## src/rtl/div_iterative_core.sv

```systemverilog
// rtl/div_iterative_core.sv - radix-2 restoring divider, RISC-V M DIV/DIVU/REM/REMU semantics
// Optional build macro MDU_DIV_ZERO_BYPASS_EN: zero divisor skips the CALC iterations.
module div_iterative_core #(
   parameter int PAR          = 32,
   parameter int OPCODE_WIDTH = 3
) (
   input  logic                    clk,
   input  logic                    rst_n,
   input  logic                    start,
   input  logic [OPCODE_WIDTH-1:0] opCode,
   input  logic [PAR:0]            dividend,
   input  logic [PAR:0]            divisor,
   output logic                    busy,
   output logic                    done,
   output logic [PAR-1:0]          result
);

   localparam int CNT_W = (PAR > 1) ? $clog2(PAR) : 1;
   localparam logic [CNT_W-1:0] CNT_LAST = CNT_W'(PAR - 1);
   localparam logic [CNT_W-1:0] CNT_ONE  = CNT_W'(1);

   typedef enum logic [1:0] {
      S_IDLE = 2'd0,
      S_CALC = 2'd1,
      S_FIX  = 2'd2,
      S_DONE = 2'd3
   } state_t;

   state_t           state_q;
   logic             busy_q;
   logic             done_q;
   logic [PAR-1:0]   result_q;
   logic             rem_sel_q;
   logic             sd_q;
   logic             sv_q;
   logic [PAR-1:0]   dvd_mag_q;
   logic [PAR-1:0]   dvs_mag_q;
   logic [PAR-1:0]   rem_q;
   logic [PAR-1:0]   quo_q;
   logic [CNT_W-1:0] cnt_q;

   logic [PAR-1:0]   dvd_mag_d;
   logic [PAR-1:0]   dvs_mag_d;
   logic [PAR:0]     rem_shift;
   logic [PAR:0]     trial;
   logic [PAR-1:0]   step_rem_d;
   logic [PAR-1:0]   step_quo_d;
   logic [PAR-1:0]   quo_fix;
   logic [PAR-1:0]   rem_fix;
   logic [PAR-1:0]   fix_result_d;
   logic             unused_opcode_bits;

   assign unused_opcode_bits = ^{opCode[OPCODE_WIDTH-1:2], opCode[0]};

   // Bit PAR alone carries the sign: unsigned operands arrive zero-extended.
   // Negating the low PAR bits equals the low PAR bits of the full negation.
   always_comb begin
      dvd_mag_d = dividend[PAR] ? -dividend[PAR-1:0] : dividend[PAR-1:0];
      dvs_mag_d = divisor[PAR]  ? -divisor[PAR-1:0]  : divisor[PAR-1:0];
   end

   always_comb begin
      rem_shift  = {rem_q, quo_q[PAR-1]};
      trial      = rem_shift - {1'b0, dvs_mag_q};
      step_rem_d = rem_shift[PAR-1:0];
      step_quo_d = {quo_q[PAR-2:0], 1'b0};
      if (!trial[PAR]) begin
         step_rem_d = trial[PAR-1:0];
         step_quo_d = {quo_q[PAR-2:0], 1'b1};
      end
   end

   // Signed overflow falls out naturally: magnitude 2^(PAR-1) truncates to itself.
   always_comb begin
      quo_fix = (sd_q ^ sv_q) ? -quo_q : quo_q;
      rem_fix = sd_q ? -rem_q : rem_q;
      if (dvs_mag_q == '0) begin
         quo_fix = '1;
         rem_fix = sd_q ? -dvd_mag_q : dvd_mag_q;
      end
      fix_result_d = rem_sel_q ? rem_fix : quo_fix;
   end

   always_ff @(posedge clk or negedge rst_n) begin
      if (!rst_n) begin
         state_q   <= S_IDLE;
         busy_q    <= 1'b0;
         done_q    <= 1'b0;
         result_q  <= '0;
         rem_sel_q <= 1'b0;
         sd_q      <= 1'b0;
         sv_q      <= 1'b0;
         dvd_mag_q <= '0;
         dvs_mag_q <= '0;
         rem_q     <= '0;
         quo_q     <= '0;
         cnt_q     <= '0;
      end else begin
         case (state_q)
            S_IDLE: begin
               done_q <= 1'b0;
               if (start) begin
                  rem_sel_q <= opCode[1];
                  sd_q      <= dividend[PAR];
                  sv_q      <= divisor[PAR];
                  dvd_mag_q <= dvd_mag_d;
                  dvs_mag_q <= dvs_mag_d;
                  quo_q     <= dvd_mag_d;
                  rem_q     <= '0;
                  cnt_q     <= '0;
                  busy_q    <= 1'b1;
`ifdef MDU_DIV_ZERO_BYPASS_EN
                  state_q   <= (dvs_mag_d == '0) ? S_FIX : S_CALC;
`else
                  state_q   <= S_CALC;
`endif
               end
            end
            S_CALC: begin
               rem_q <= step_rem_d;
               quo_q <= step_quo_d;
               cnt_q <= cnt_q + CNT_ONE;
               if (cnt_q == CNT_LAST) begin
                  state_q <= S_FIX;
               end
            end
            S_FIX: begin
               result_q <= fix_result_d;
               busy_q   <= 1'b0;
               done_q   <= 1'b1;
               state_q  <= S_DONE;
            end
            S_DONE: begin
               done_q  <= 1'b0;
               state_q <= S_IDLE;
            end
            default: begin
               state_q <= S_IDLE;
            end
         endcase
      end
   end

   assign busy   = busy_q;
   assign done   = done_q;
   assign result = result_q;

endmodule

```

## config.mk

```make
export PLATFORM = ihp-sg13g2
export DESIGN_NAME = div_iterative_core
export DESIGN_NICKNAME = d
export VERILOG_FILES = /design/src/rtl/div_iterative_core.sv
export SDC_FILE = /design/constraint.sdc
export NUM_CORES = 1
export LEC_CHECK = 0
export BUFFER_PORTS_ARGS = -buffer_cell sg13g2_buf_4
export CAP_MARGIN = 10
export CORE_MARGIN = 35
export CORE_UTILIZATION = 65
export CTS_BUF_LIST = sg13g2_buf_8 sg13g2_buf_16
export DETAILED_ROUTE_END_ITERATION = 10
export HOLD_SLACK_MARGIN = 0.1
export PLACE_DENSITY = 0.87
export SLEW_MARGIN = 0
export SYNTH_ARGS = -nofsm -noshare
export SYNTH_HDL_FRONTEND = slang
export SYNTH_SLANG_ARGS = --single-unit
```

## constraint.sdc

```tcl
create_clock -name clk -period 5.2 [get_ports clk]
set_input_delay 0.78 -clock clk [delete_from_list [all_inputs] [get_ports clk]]
set_output_delay 0.78 -clock clk [all_outputs]
set_load 0.01 [all_outputs]
```

==> metrics.md, run 1 <==
| Metric | Value |
|---|---|
| Post-route design area | `25470 um2` |
| Register area | `8426 um2` |
| Seq cells post-synth | `approximately 170` |
| Setup Buffers After CTS | `0` |
| Layout fillers | `~1600` |
| Layout Nets | `1814` |
| Failing checks | `fanout limit` |
| Grt ovf | `0` |
| Critical path startpoint category | `flop` |
| Initial antenna violation count | `0` |
| Final hold violations | `0` |
| Post-CTS Resized | `0` |
| Critical Path End Type | `flop` |
| Cells after Synth | `approximately 1700` |
| Crit path buf inv count | `2` |
| Layout Utilization | `between 70 and 80%` |
| Detailed-route wire length | `roughly 52 mm` |
| Slowest CP cell | `nand3_1` |
| Total GRT Usage | `about a tenth` |
| Status | `finished with violations` |
| Peak VDD IR | `between 10 and 15 mV` |
| Slew HR | `67.58%` |
| Ranking of synthesized cells by area | `dfrbpq_1 36%, o21ai_1 8.6%, xnor2_1 7.9%, buf_1 6.1%, nand2_1 5.9%` |
| CP Max Fanout | `8` |
| Syn Std Cell Area | `roughly 23000 um2` |
| R2R setup slack | `around 2.0 ns` |
| Prevailing post-synth register cell | `dfrbpq_1` |
| Vias in the first global route | `between 10000 and 15000` |
| # rows | `49` |
| Drt first pass iters | `5` |
| P_leak | `between 700 and 800 nW` |
| Post-route DRC violation count | `0` |
| Synthesis warning total | `1` |
| Sum Neg Setup Slack | `0 ns` |
| CP cell instances | `buf_1 > nand2b_1 > o21ai_1 > a221oi_1 > o21ai_1 > a21oi_1 > nor2_2 > a221oi_1 > nor4_2 > o21ai_1 > nand3_1 > buf_1 > or4_1 > nand3_1` |
| # Max-Cap Violations | `0` |
| RSZ-0062 raised after global routing | `false` |
| Pin count of the biggest net entering global routing | `17` |
| # Taps | `0` |
| Most used cell along the critical path | `o21ai_1` |
| Diodes inserted | `0` |
| Sequential area share after synthesis | `about 36%` |
| Tmin final | `between 3 and 4 ns` |
| Die area | `~67000 um2` |
| Post-route ant nets | `0` |
| Pins over their fanout limit | `1` |
| Synth Net Count | `approximately 1700` |
| Post-synth top area share | `36.37%` |
| Routed WL per cell | `between 20 and 30 um` |
| Placed cell area | `between 20000 and 25000 um2` |
| Cell family with most CP delay | `compound AO/OA/AOI/OAI gates` |
| Fmax | `around 310 MHz` |
| Worst-skew pair later-pin latency | `between 0.3 and 0.4 ns` |
| Clk root buf | `buf_8` |
| Commonest non-fill, non-tap cell in the layout | `o21ai_1` |
| Htree depth | `5` |
| WP data required | `between 5 and 6 ns` |
| DP HPWL | `approximately 40 mm` |
| Pwr dens | `303.9 nW/um2` |
| Most frequent cells in the layout | `220 x o21ai_1, 187 x nand2_1, 172 x dfrbpq_1` |
| Via count | `approximately 12000` |
| Share of layout cells above drive strength 1 | `9.361%` |
| Final GP Congestion | `roughly 0.59` |
| Area of the multi-input gates | `between 10000 and 15000 um2` |
| Kind of critical path | `reg2reg` |
| Drt via density | `about 6.9` |
| Worst slew pin tran | `slightly above 0.8 ns` |
| Detailed Route Iter0 Violations | `868` |
| Max Buffers Root-to-Sink | `3` |
| Setup Skew | `approximately 0.024 ns` |
| Worst-path clk slew | `around 0.03 ns` |
| Count of pins over their slew limit | `0` |
| Hold WC Path Type | `reg2reg` |
| Inserted Clock Buffers | `between 40 and 50` |
| Critical Path AT | `3.45 ns` |
| I/O Buffers | `about 100` |
| Cell accounting for the most synthesized area | `dfrbpq_1` |
| # clock sinks | `between 150 and 200` |
| I/O pins | `around 110` |
| First-pass GRT wire length | `around 80 mm` |
| Unique masters post-synth | `32` |
| CP peak stage delay | `0.36 ns` |
| Synth Area per Inst | `roughly 14 um2` |
| # hold bufs at CTS | `0` |
| Core area | `34940 um2` |
| DIE WIDTH | `about 260 um` |
| Die Ht | `between 200 and 300 um` |
| CTS tree | `built` |
| Initial Util | `between 60% and 70%` |
| Finish-stage setup viols | `0` |
| Final cycle utilization of the critical path | `about 62%` |
| Area grow syn2layout | `9.955%` |
## worst paths after layout
path                           from       endpoint  cells past startpoint
max reg2reg                rem_q[1]      rem_q[23]                     14
min in group asynchronous     rst_n   dvd_mag_q[3]                      1
max                        rem_q[1]      rem_q[23]                     14
min reg2reg                cnt_q[4]       cnt_q[4]                      1
min                        cnt_q[4]       cnt_q[4]                      1
max in group asynchronous     rst_n  dvs_mag_q[29]                      7
## per-stage QoR
stage	power [mW]	cells	worst slack, ns	hold slack (ns)
after detailed placement	6.220	1691	1.925	0.2791
after CTS	7.635	1752	2.177	0.2943
after global routing	8.149	1752	1.881	0.3077
after global placement	6.081	1691	2.110	0.2797
final	7.740	1752	1.995	0.2932
after floorplan	5.528	1675	2.315	0.2685
## worst register-to-register path, stage delays in order (launching register included)
cell and delay [ns]:
dfrbpq_1 0.25, buf_1 0.19, nand2b_1 0.16, o21ai_1 0.12, a221oi_1 0.35, o21ai_1 0.21
a21oi_1 0.24, nor2_2 0.13, a221oi_1 0.21, nor4_2 0.13, o21ai_1 0.24, nand3_1 0.36
buf_1 0.22, or4_1 0.23, nand3_1 0.05
## final cells by class
cell class              count  area share (%)
inverters                  66           1.410
repair buffers            242           9.837
multi-input cells        1211           49.51
clock inverters            12          0.2564
clock buffers              49           5.905
flip-flops and latches    172           33.08
## sequential cells by signal, indices dropped and copies added, names as in the netlist, 2 cells and up
register / flops
state_q: 2
rem_q: 32
result: 32
cnt_q: 5
quo_q: 32
dvs_mag_q: 32
dvd_mag_q: 32
## kinds of logic (layout without fill, tap and decap cells)
logic type	after synthesis	count (layout)	share of synthesized area (%)
DFF	172	172	36.37
and+or+nand+nor	581	581	22.39
buffers and inverters	292	369	9.188
AOI/OAI and AO/OA	404	404	17.66
xor gates and xnor gates	211	211	13.22
muxes	15	15	1.175
## cells in the mapped netlist, drive strengths merged (39+ instances only)
cell and instances:
nand4 49, xor2 85, nor2 98, xnor2 126, a221oi 39, nand2 187
nand2b 51, buf 226, dfrbpq 172, o21ai 220, inv 66, a21oi 64
a22oi 44
## where the power goes
| group | internal [mW] | total, mW | switching, mW |
|---|---|---|---|
| clock | 0.920 | 1.37 | 0.449 |
| combinational | 1.40 | 3.26 | 1.87 |
| sequential | 2.59 | 3.11 | 0.523 |
## layer usage
layer | vias to the layer above | share of wire [%] | routed length [um] | GRT usage, %
Metal1 | 5917 | - | - | -
Metal2 | 5597 | 47 | 24360 | 24.15
Metal3 | 596 | 46 | 24300 | 17.10
Metal4 | 16 | 6.8 | 3568 | 0.4396
Metal5 | - | 0.19 | 99 | 0
Power figures use the tool's default switching activity.
==> run 2, diff against run 1 <==
Settings changed: CORE_UTILIZATION 65 to 56, PLACE_DENSITY 0.87 to 0.79.
Clock period 5.2 ns to 2.6 ns, I/O delays scaled along.
==> metrics.md, run 2 (synthesized netlist as in run 1, its figures left out) <==
| Metric | Value |
|---|---|
| GRT Max-Usage Layer | `Metal2` |
| Most frequent cells in the layout | `220 x o21ai_1, 187 x nand2_1, 180 x buf_1` |
| Inserted Clock Buffers | `between 40 and 50` |
| DIE WIDTH | `~270 um` |
| CP Max Fanout | `8` |
| Core area | `40680 um2` |
| Initial Util | `56.95%` |
| WP data required | `roughly 2.9 ns` |
| Post-route ant nets | `0` |
| Vias in the first global route | `approximately 12000` |
| R2R setup slack | `around 0.18 ns` |
| Metal2 Routed Length | `approximately 26 mm` |
| DP HPWL | `about 42 mm` |
| Detailed Route Iter0 Violations | `a little over 800` |
| Detailed-route wire length | `51.77 mm` |
| Critical path startpoint category | `flop` |
| I/O pins | `approximately 110` |
| P_leak | `between 1000 and 1500 nW` |
| Worst-skew pair later-pin latency | `approximately 0.38 ns` |
| Post-route DRC violation count | `0` |
| Failing checks | `fanout limit` |
| # clock sinks | `about 170` |
| Routed wl Metal4 | `about 2.9 mm` |
| First-pass GRT wire length | `approximately 79 mm` |
| Slowest CP cell | `dfrbpq_1` |
| Final GP Congestion | `about 0.53` |
| Routing usage on Metal2 | `between 20% and 30%` |
| Critical Path End Type | `flop` |
| Final hold violations | `0` |
| Worst r2r src | `rem_q[18]` |
| Commonest non-fill, non-tap cell in the layout | `o21ai_1` |
| Peak VDD IR | `roughly 19 mV` |
| Sum Neg Setup Slack | `0 ns` |
| Hold WC Path Type | `in2reg` |
| Hold path start | `opCode[1]` |
| Reg2reg end | `rem_q[30]` |
| Worst-path clk slew | `~0.03 ns` |
| Pins over their fanout limit | `1` |
| Hold Crit Depth | `2` |
| Initial antenna violation count | `0` |
| RSZ-0062 raised after global routing | `false` |
| Setup Skew | `around 0.0094 ns` |
| # rows | `53` |
| Max Buffers Root-to-Sink | `3` |
| Total GRT Usage | `9.007%` |
| Diodes inserted | `0` |
| Sink of the worst hold path | `rem_sel_q` |
| Grt ovf | `0` |
| I/O Buffers | `roughly 100` |
| Pin count of the biggest net entering global routing | `17` |
| Finish-stage setup viols | `0` |
| Most used cell along the critical path | `buf_1` |
| Tmin final | `between 2 and 2.5 ns` |
| Via count | `approximately 12000` |
| CP peak stage delay | `~0.27 ns` |
| Final Total Pwr | `around 16 mW` |
| Worst slew pin tran | `approximately 0.68 ns` |
| Slew HR | `roughly 73%` |
| Count of pins over their slew limit | `0` |
| Final cycle utilization of the critical path | `92.98%` |
| Area grow syn2layout | `12.00%` |
| Layout Utilization | `63.79%` |
| # Taps | `0` |
| Die area | `~75000 um2` |
| Clk root buf | `buf_8` |
| R2R depth | `17` |
| Layout Nets | `1865` |
| Share of layout cells above drive strength 1 | `around a tenth` |
| Metal3 wire length | `23.29 mm` |
| # hold bufs at CTS | `0` |
| Critical Path AT | `roughly 2.7 ns` |
| Metal4 usage | `less than 1%` |
| Routed WL per cell | `around 29 um` |
| Kind of critical path | `reg2reg` |
| Die Ht | `~270 um` |
| # Max-Cap Violations | `0` |
| Status | `finished with violations` |
| Fmax | `413.7 MHz` |
| Drt via density | `around 6.7` |
| Pwr dens | `604.1 nW/um2` |
| Drt first pass iters | `5` |
| Final non-filler cell total | `approximately 1800` |
| Routing usage on Metal3 | `between 10% and 20%` |
| CTS tree | `built` |
| Htree depth | `5` |
| CP cell instances | `nand2b_1 > and4_1 > a221oi_1 > o21ai_1 > a21o_1 > nor2_2 > a221oi_1 > nor4_2 > buf_1 > buf_1 > buf_1 > buf_1 > buf_1 > xor2_1 > nand3_1 > a22oi_1 > o21ai_1` |
| Dpl cells | `~1700` |
-- run 2: worst max-delay path: cells and delay by family (launching register included) --
| family | cells | cell delay (ns) |
|---|---|---|
| AO/OA/AOI/OAI | 6 | 0.69 |
| flip-flops | 1 | 0.27 |
| XOR/XNOR | 1 | 0.12 |
| buffers and inverters | 5 | 0.40 |
| AND/OR/NAND/NOR | 5 | 0.76 |
-- run 2: repair_timing --
item	4_1_cts	5_1_grt
gates resized for setup	0	4
endpoints found under the hold margin	0	0
setup endpoints to repair	0	13
setup buffers	0	9
-- run 2: area by class of cell --
| type | count | area (um2) |
|---|---|---|
| Fill cell | 2042 | 14730 |
| Clock inverter | 12 | 65.32 |
| Multi-Input combinational cell | 1211 | 12640 |
| Inverter | 66 | 359.3 |
| Sequential cell | 172 | 8426 |
| Clock buffer | 49 | 1504 |
| Timing Repair Buffer | 293 | 2950 |
-- run 2: worst max path at each step --
| stage | from | end |
|---|---|---|
| after CTS | rem_q[18] | rem_q[7] |
| after global routing | rem_q[1] | rem_q[30] |
| after floorplan | divisor[1] | dvs_mag_q[31] |
| after detailed placement | divisor[1] | dvs_mag_q[31] |
| final | rem_q[18] | rem_q[30] |
| after global placement | divisor[1] | dvs_mag_q[31] |
-- run 2: per-stage QoR --
stage | setup WS (ns) | cell area [um2] | hold WS [ns]
6_report | 0.1825 | 25950 | 0.2104
2_1_floorplan | 0.1054 | 23170 | 0.2685
5_1_grt | 0.004532 | 25950 | 0.1643
4_1_cts | 0.1379 | 25850 | 0.1959
3_3_place_gp | 0.01156 | 24280 | 0.2797
3_5_place_dp | -0.02715 | 24280 | 0.2870
-- run 2: power breakdown --
part | internal, mW | switching [mW]
logic | 2.97 | 3.84
registers | 5.17 | 0.966
clock network | 1.84 | 0.886
-- run 2: routing by layer --
metal | up-vias | part of all wire (%)
Metal1 | 6031 | -
Metal2 | 5510 | 49
Metal3 | 478 | 45
Metal4 | 4 | 5.6
Metal5 | - | 0.029
==> run 3, diff against run 2 <==
Settings changed: PLACE_DENSITY 0.79 to 0.76.
==> metrics.md, run 3 (synthesized netlist as in run 1, its figures left out) <==
| Metric | Value |
|---|---|
| Status | `finished with violations` |
| Failing checks | `fanout limit` |
| Drt first pass iters | `5` |
| Layout fillers | `2090` |
| Post-route ant nets | `0` |
| Area grow syn2layout | `11.85%` |
| Diodes inserted | `0` |
| # Max-Cap Violations | `0` |
| Pwr dens | `602.1 nW/um2` |
| CP peak stage delay | `approximately 0.25 ns` |
| Sw Pwr | `approximately 5.6 mW` |
| First-pass GRT wire length | `between 70 and 80 mm` |
| # clock sinks | `between 150 and 200` |
| Critical Path AT | `2.66 ns` |
| Pin count of the biggest net entering global routing | `17` |
| I/O Buffers | `103` |
| Initial Util | `~57%` |
| P_leak | `~1100 nW` |
| Grt ovf | `0` |
| Clk root buf | `buf_8` |
| WP data required | `~2.8 ns` |
| Peak VDD IR | `between 9 and 10 mV` |
| Final non-filler cell total | `1800` |
| Count of pins over their slew limit | `0` |
| Initial antenna violation count | `0` |
| Sink of the worst hold path | `busy` |
| Post-route DRC violation count | `0` |
| Reg2reg end | `rem_q[21]` |
| Clock power share | `17.5%` |
| Slew HR | `75.70%` |
| Final Total Pwr | `15.60 mW` |
| Fmax | `414.0 MHz` |
| CTS tree | `built` |
| Drt via density | `roughly 6.6` |
| Final GP Congestion | `about 0.53` |
| CP Max Fanout | `6` |
| Critical path startpoint category | `flop` |
| Worst-skew pair later-pin latency | `about 0.38 ns` |
| Slowest CP cell | `or3_1` |
| Comb pwr share | `between 40% and 50%` |
| Htree depth | `5` |
| Die area | `approximately 75000 um2` |
| Share of layout cells above drive strength 1 | `roughly a tenth` |
| # Taps | `0` |
| Setup Skew | `~0.0094 ns` |
| Kind of critical path | `reg2reg` |
| Core area | `between 40000 and 50000 um2` |
| Layout Utilization | `63.70%` |
| Worst r2r src | `rem_q[0]` |
| Layout Nets | `about 1900` |
| DP HPWL | `around 42 mm` |
| Hold WC Path Type | `in2reg` |
| Internal power | `about 10 mW` |
| Pins over their fanout limit | `1` |
| Finish-stage setup viols | `0` |
| Crit path buf inv count | `1` |
| Cell family with most CP delay | `simple AND/OR/NAND/NOR gates` |
| DIE WIDTH | `~270 um` |
| Routed WL per cell | `approximately 29 um` |
| Worst-path clk slew | `approximately 0.03 ns` |
| R2R depth | `13` |
| Worst slew pin tran | `0.6094 ns` |
| Detailed Route Iter0 Violations | `between 900 and 1000` |
| Hold Crit Depth | `3` |
| Commonest non-fill, non-tap cell in the layout | `o21ai_1` |
| Vias in the first global route | `11660` |
| Sequential Power Share | `about two fifths` |
| Final cycle utilization of the critical path | `92.89%` |
| Most frequent cells in the layout | `220 x o21ai_1, 187 x nand2_1, 177 x buf_1` |
| Switching share of power | `a little over a third` |
| Dpl cells | `roughly 1700` |
| Critical Path End Type | `flop` |
| Most used cell along the critical path | `nand4_1` |
| Max Buffers Root-to-Sink | `3` |
| Total GRT Usage | `approximately 9.0%` |
| R2R setup slack | `roughly 0.18 ns` |
| Inserted Clock Buffers | `49` |
| CP cell instances | `nand2b_1 > a21oi_1 > a221oi_1 > buf_1 > o21ai_1 > nand4_1 > a221oi_1 > or3_1 > nand4_1 > xnor2_1 > nand4_1 > xnor2_1 > o21ai_1` |
| # rows | `53` |
| Tmin final | `2.415 ns` |
| Hold path start | `start` |
| Via count | `11940` |
| Final hold violations | `0` |
| I/O pins | `about 110` |
| Detailed-route wire length | `~52 mm` |
| Die Ht | `around 270 um` |
==> run 3: worst max path at each step <==
stage | from | to | depth (start not counted)
6_report | rem_q[0] | rem_q[21] | 13
5_1_grt | rem_q[1] | result[30] | 12
4_1_cts | quo_q[2] | result[31] | 12
3_5_place_dp | divisor[1] | dvs_mag_q[31] | 13
3_3_place_gp | divisor[1] | dvs_mag_q[31] | 13
2_1_floorplan | divisor[1] | dvs_mag_q[31] | 16
==> run 3: repair_timing <==
item                                    4_1_cts  5_1_grt
hold buffers                                  0        0
resized for setup                             0        3
setup buffers                                 0        8
endpoints found under the setup margin        0        6
==> run 3: metal layers <==
| layer | routed length, um | part of all wire [%] | vias up | track usage [%] |
|---|---|---|---|---|
| Metal5 | 11 | 0.021 | - | 0 |
| Metal4 | 2366 | 4.6 | 2 | 0.2141 |
| Metal3 | 23910 | 46 | 408 | 14.85 |
| Metal2 | 25510 | 49 | 5510 | 21.70 |
| Metal1 | - | - | 6016 | - |
==> run 3: per-stage QoR <==
stage / setup TNS, ns / setup slack (ns) / hold WS (ns) / cell area (um2)
2_1_floorplan: 0 / 0.1054 / 0.2685 / 23170
4_1_cts: 0 / 0.1634 / 0.1868 / 25830
3_5_place_dp: -0.009475 / -0.009475 / 0.2833 / 24260
5_1_grt: -0.0009697 / -0.0009697 / 0.1826 / 25910
3_3_place_gp: 0 / 0.01172 / 0.2803 / 24260
6_report: 0 / 0.1848 / 0.2189 / 25910
==> run 3: tightest hold or removal path, cell delays in order <==
cell,delay [ns]
buf_4,0.06
a21oi_1,0.07
nor2_1,0.03
==> run 3: power by group through the flow <==
stage	clock network [mW]	registers (mW)	logic [mW]
after floorplan	0	5.37	5.69
after global placement	0	6.13	6.33
after detailed placement	0	6.16	6.53
after CTS	2.73	6.14	6.59
after global routing	2.85	6.28	7.37
final	2.73	6.16	6.71
==> run 3: cell type report <==
| class | count | area, um2 | area share [%] |
|---|---|---|---|
| repair buffers | 290 | 2925 | 11.29 |
| inverters | 66 | 359.3 | 1.386 |
| multi-input cells | 1211 | 12630 | 48.75 |
| flip-flops and latches | 172 | 8426 | 32.52 |
| clock buffers | 49 | 1504 | 5.805 |
| clock inverters | 12 | 65.32 | 0.2521 |
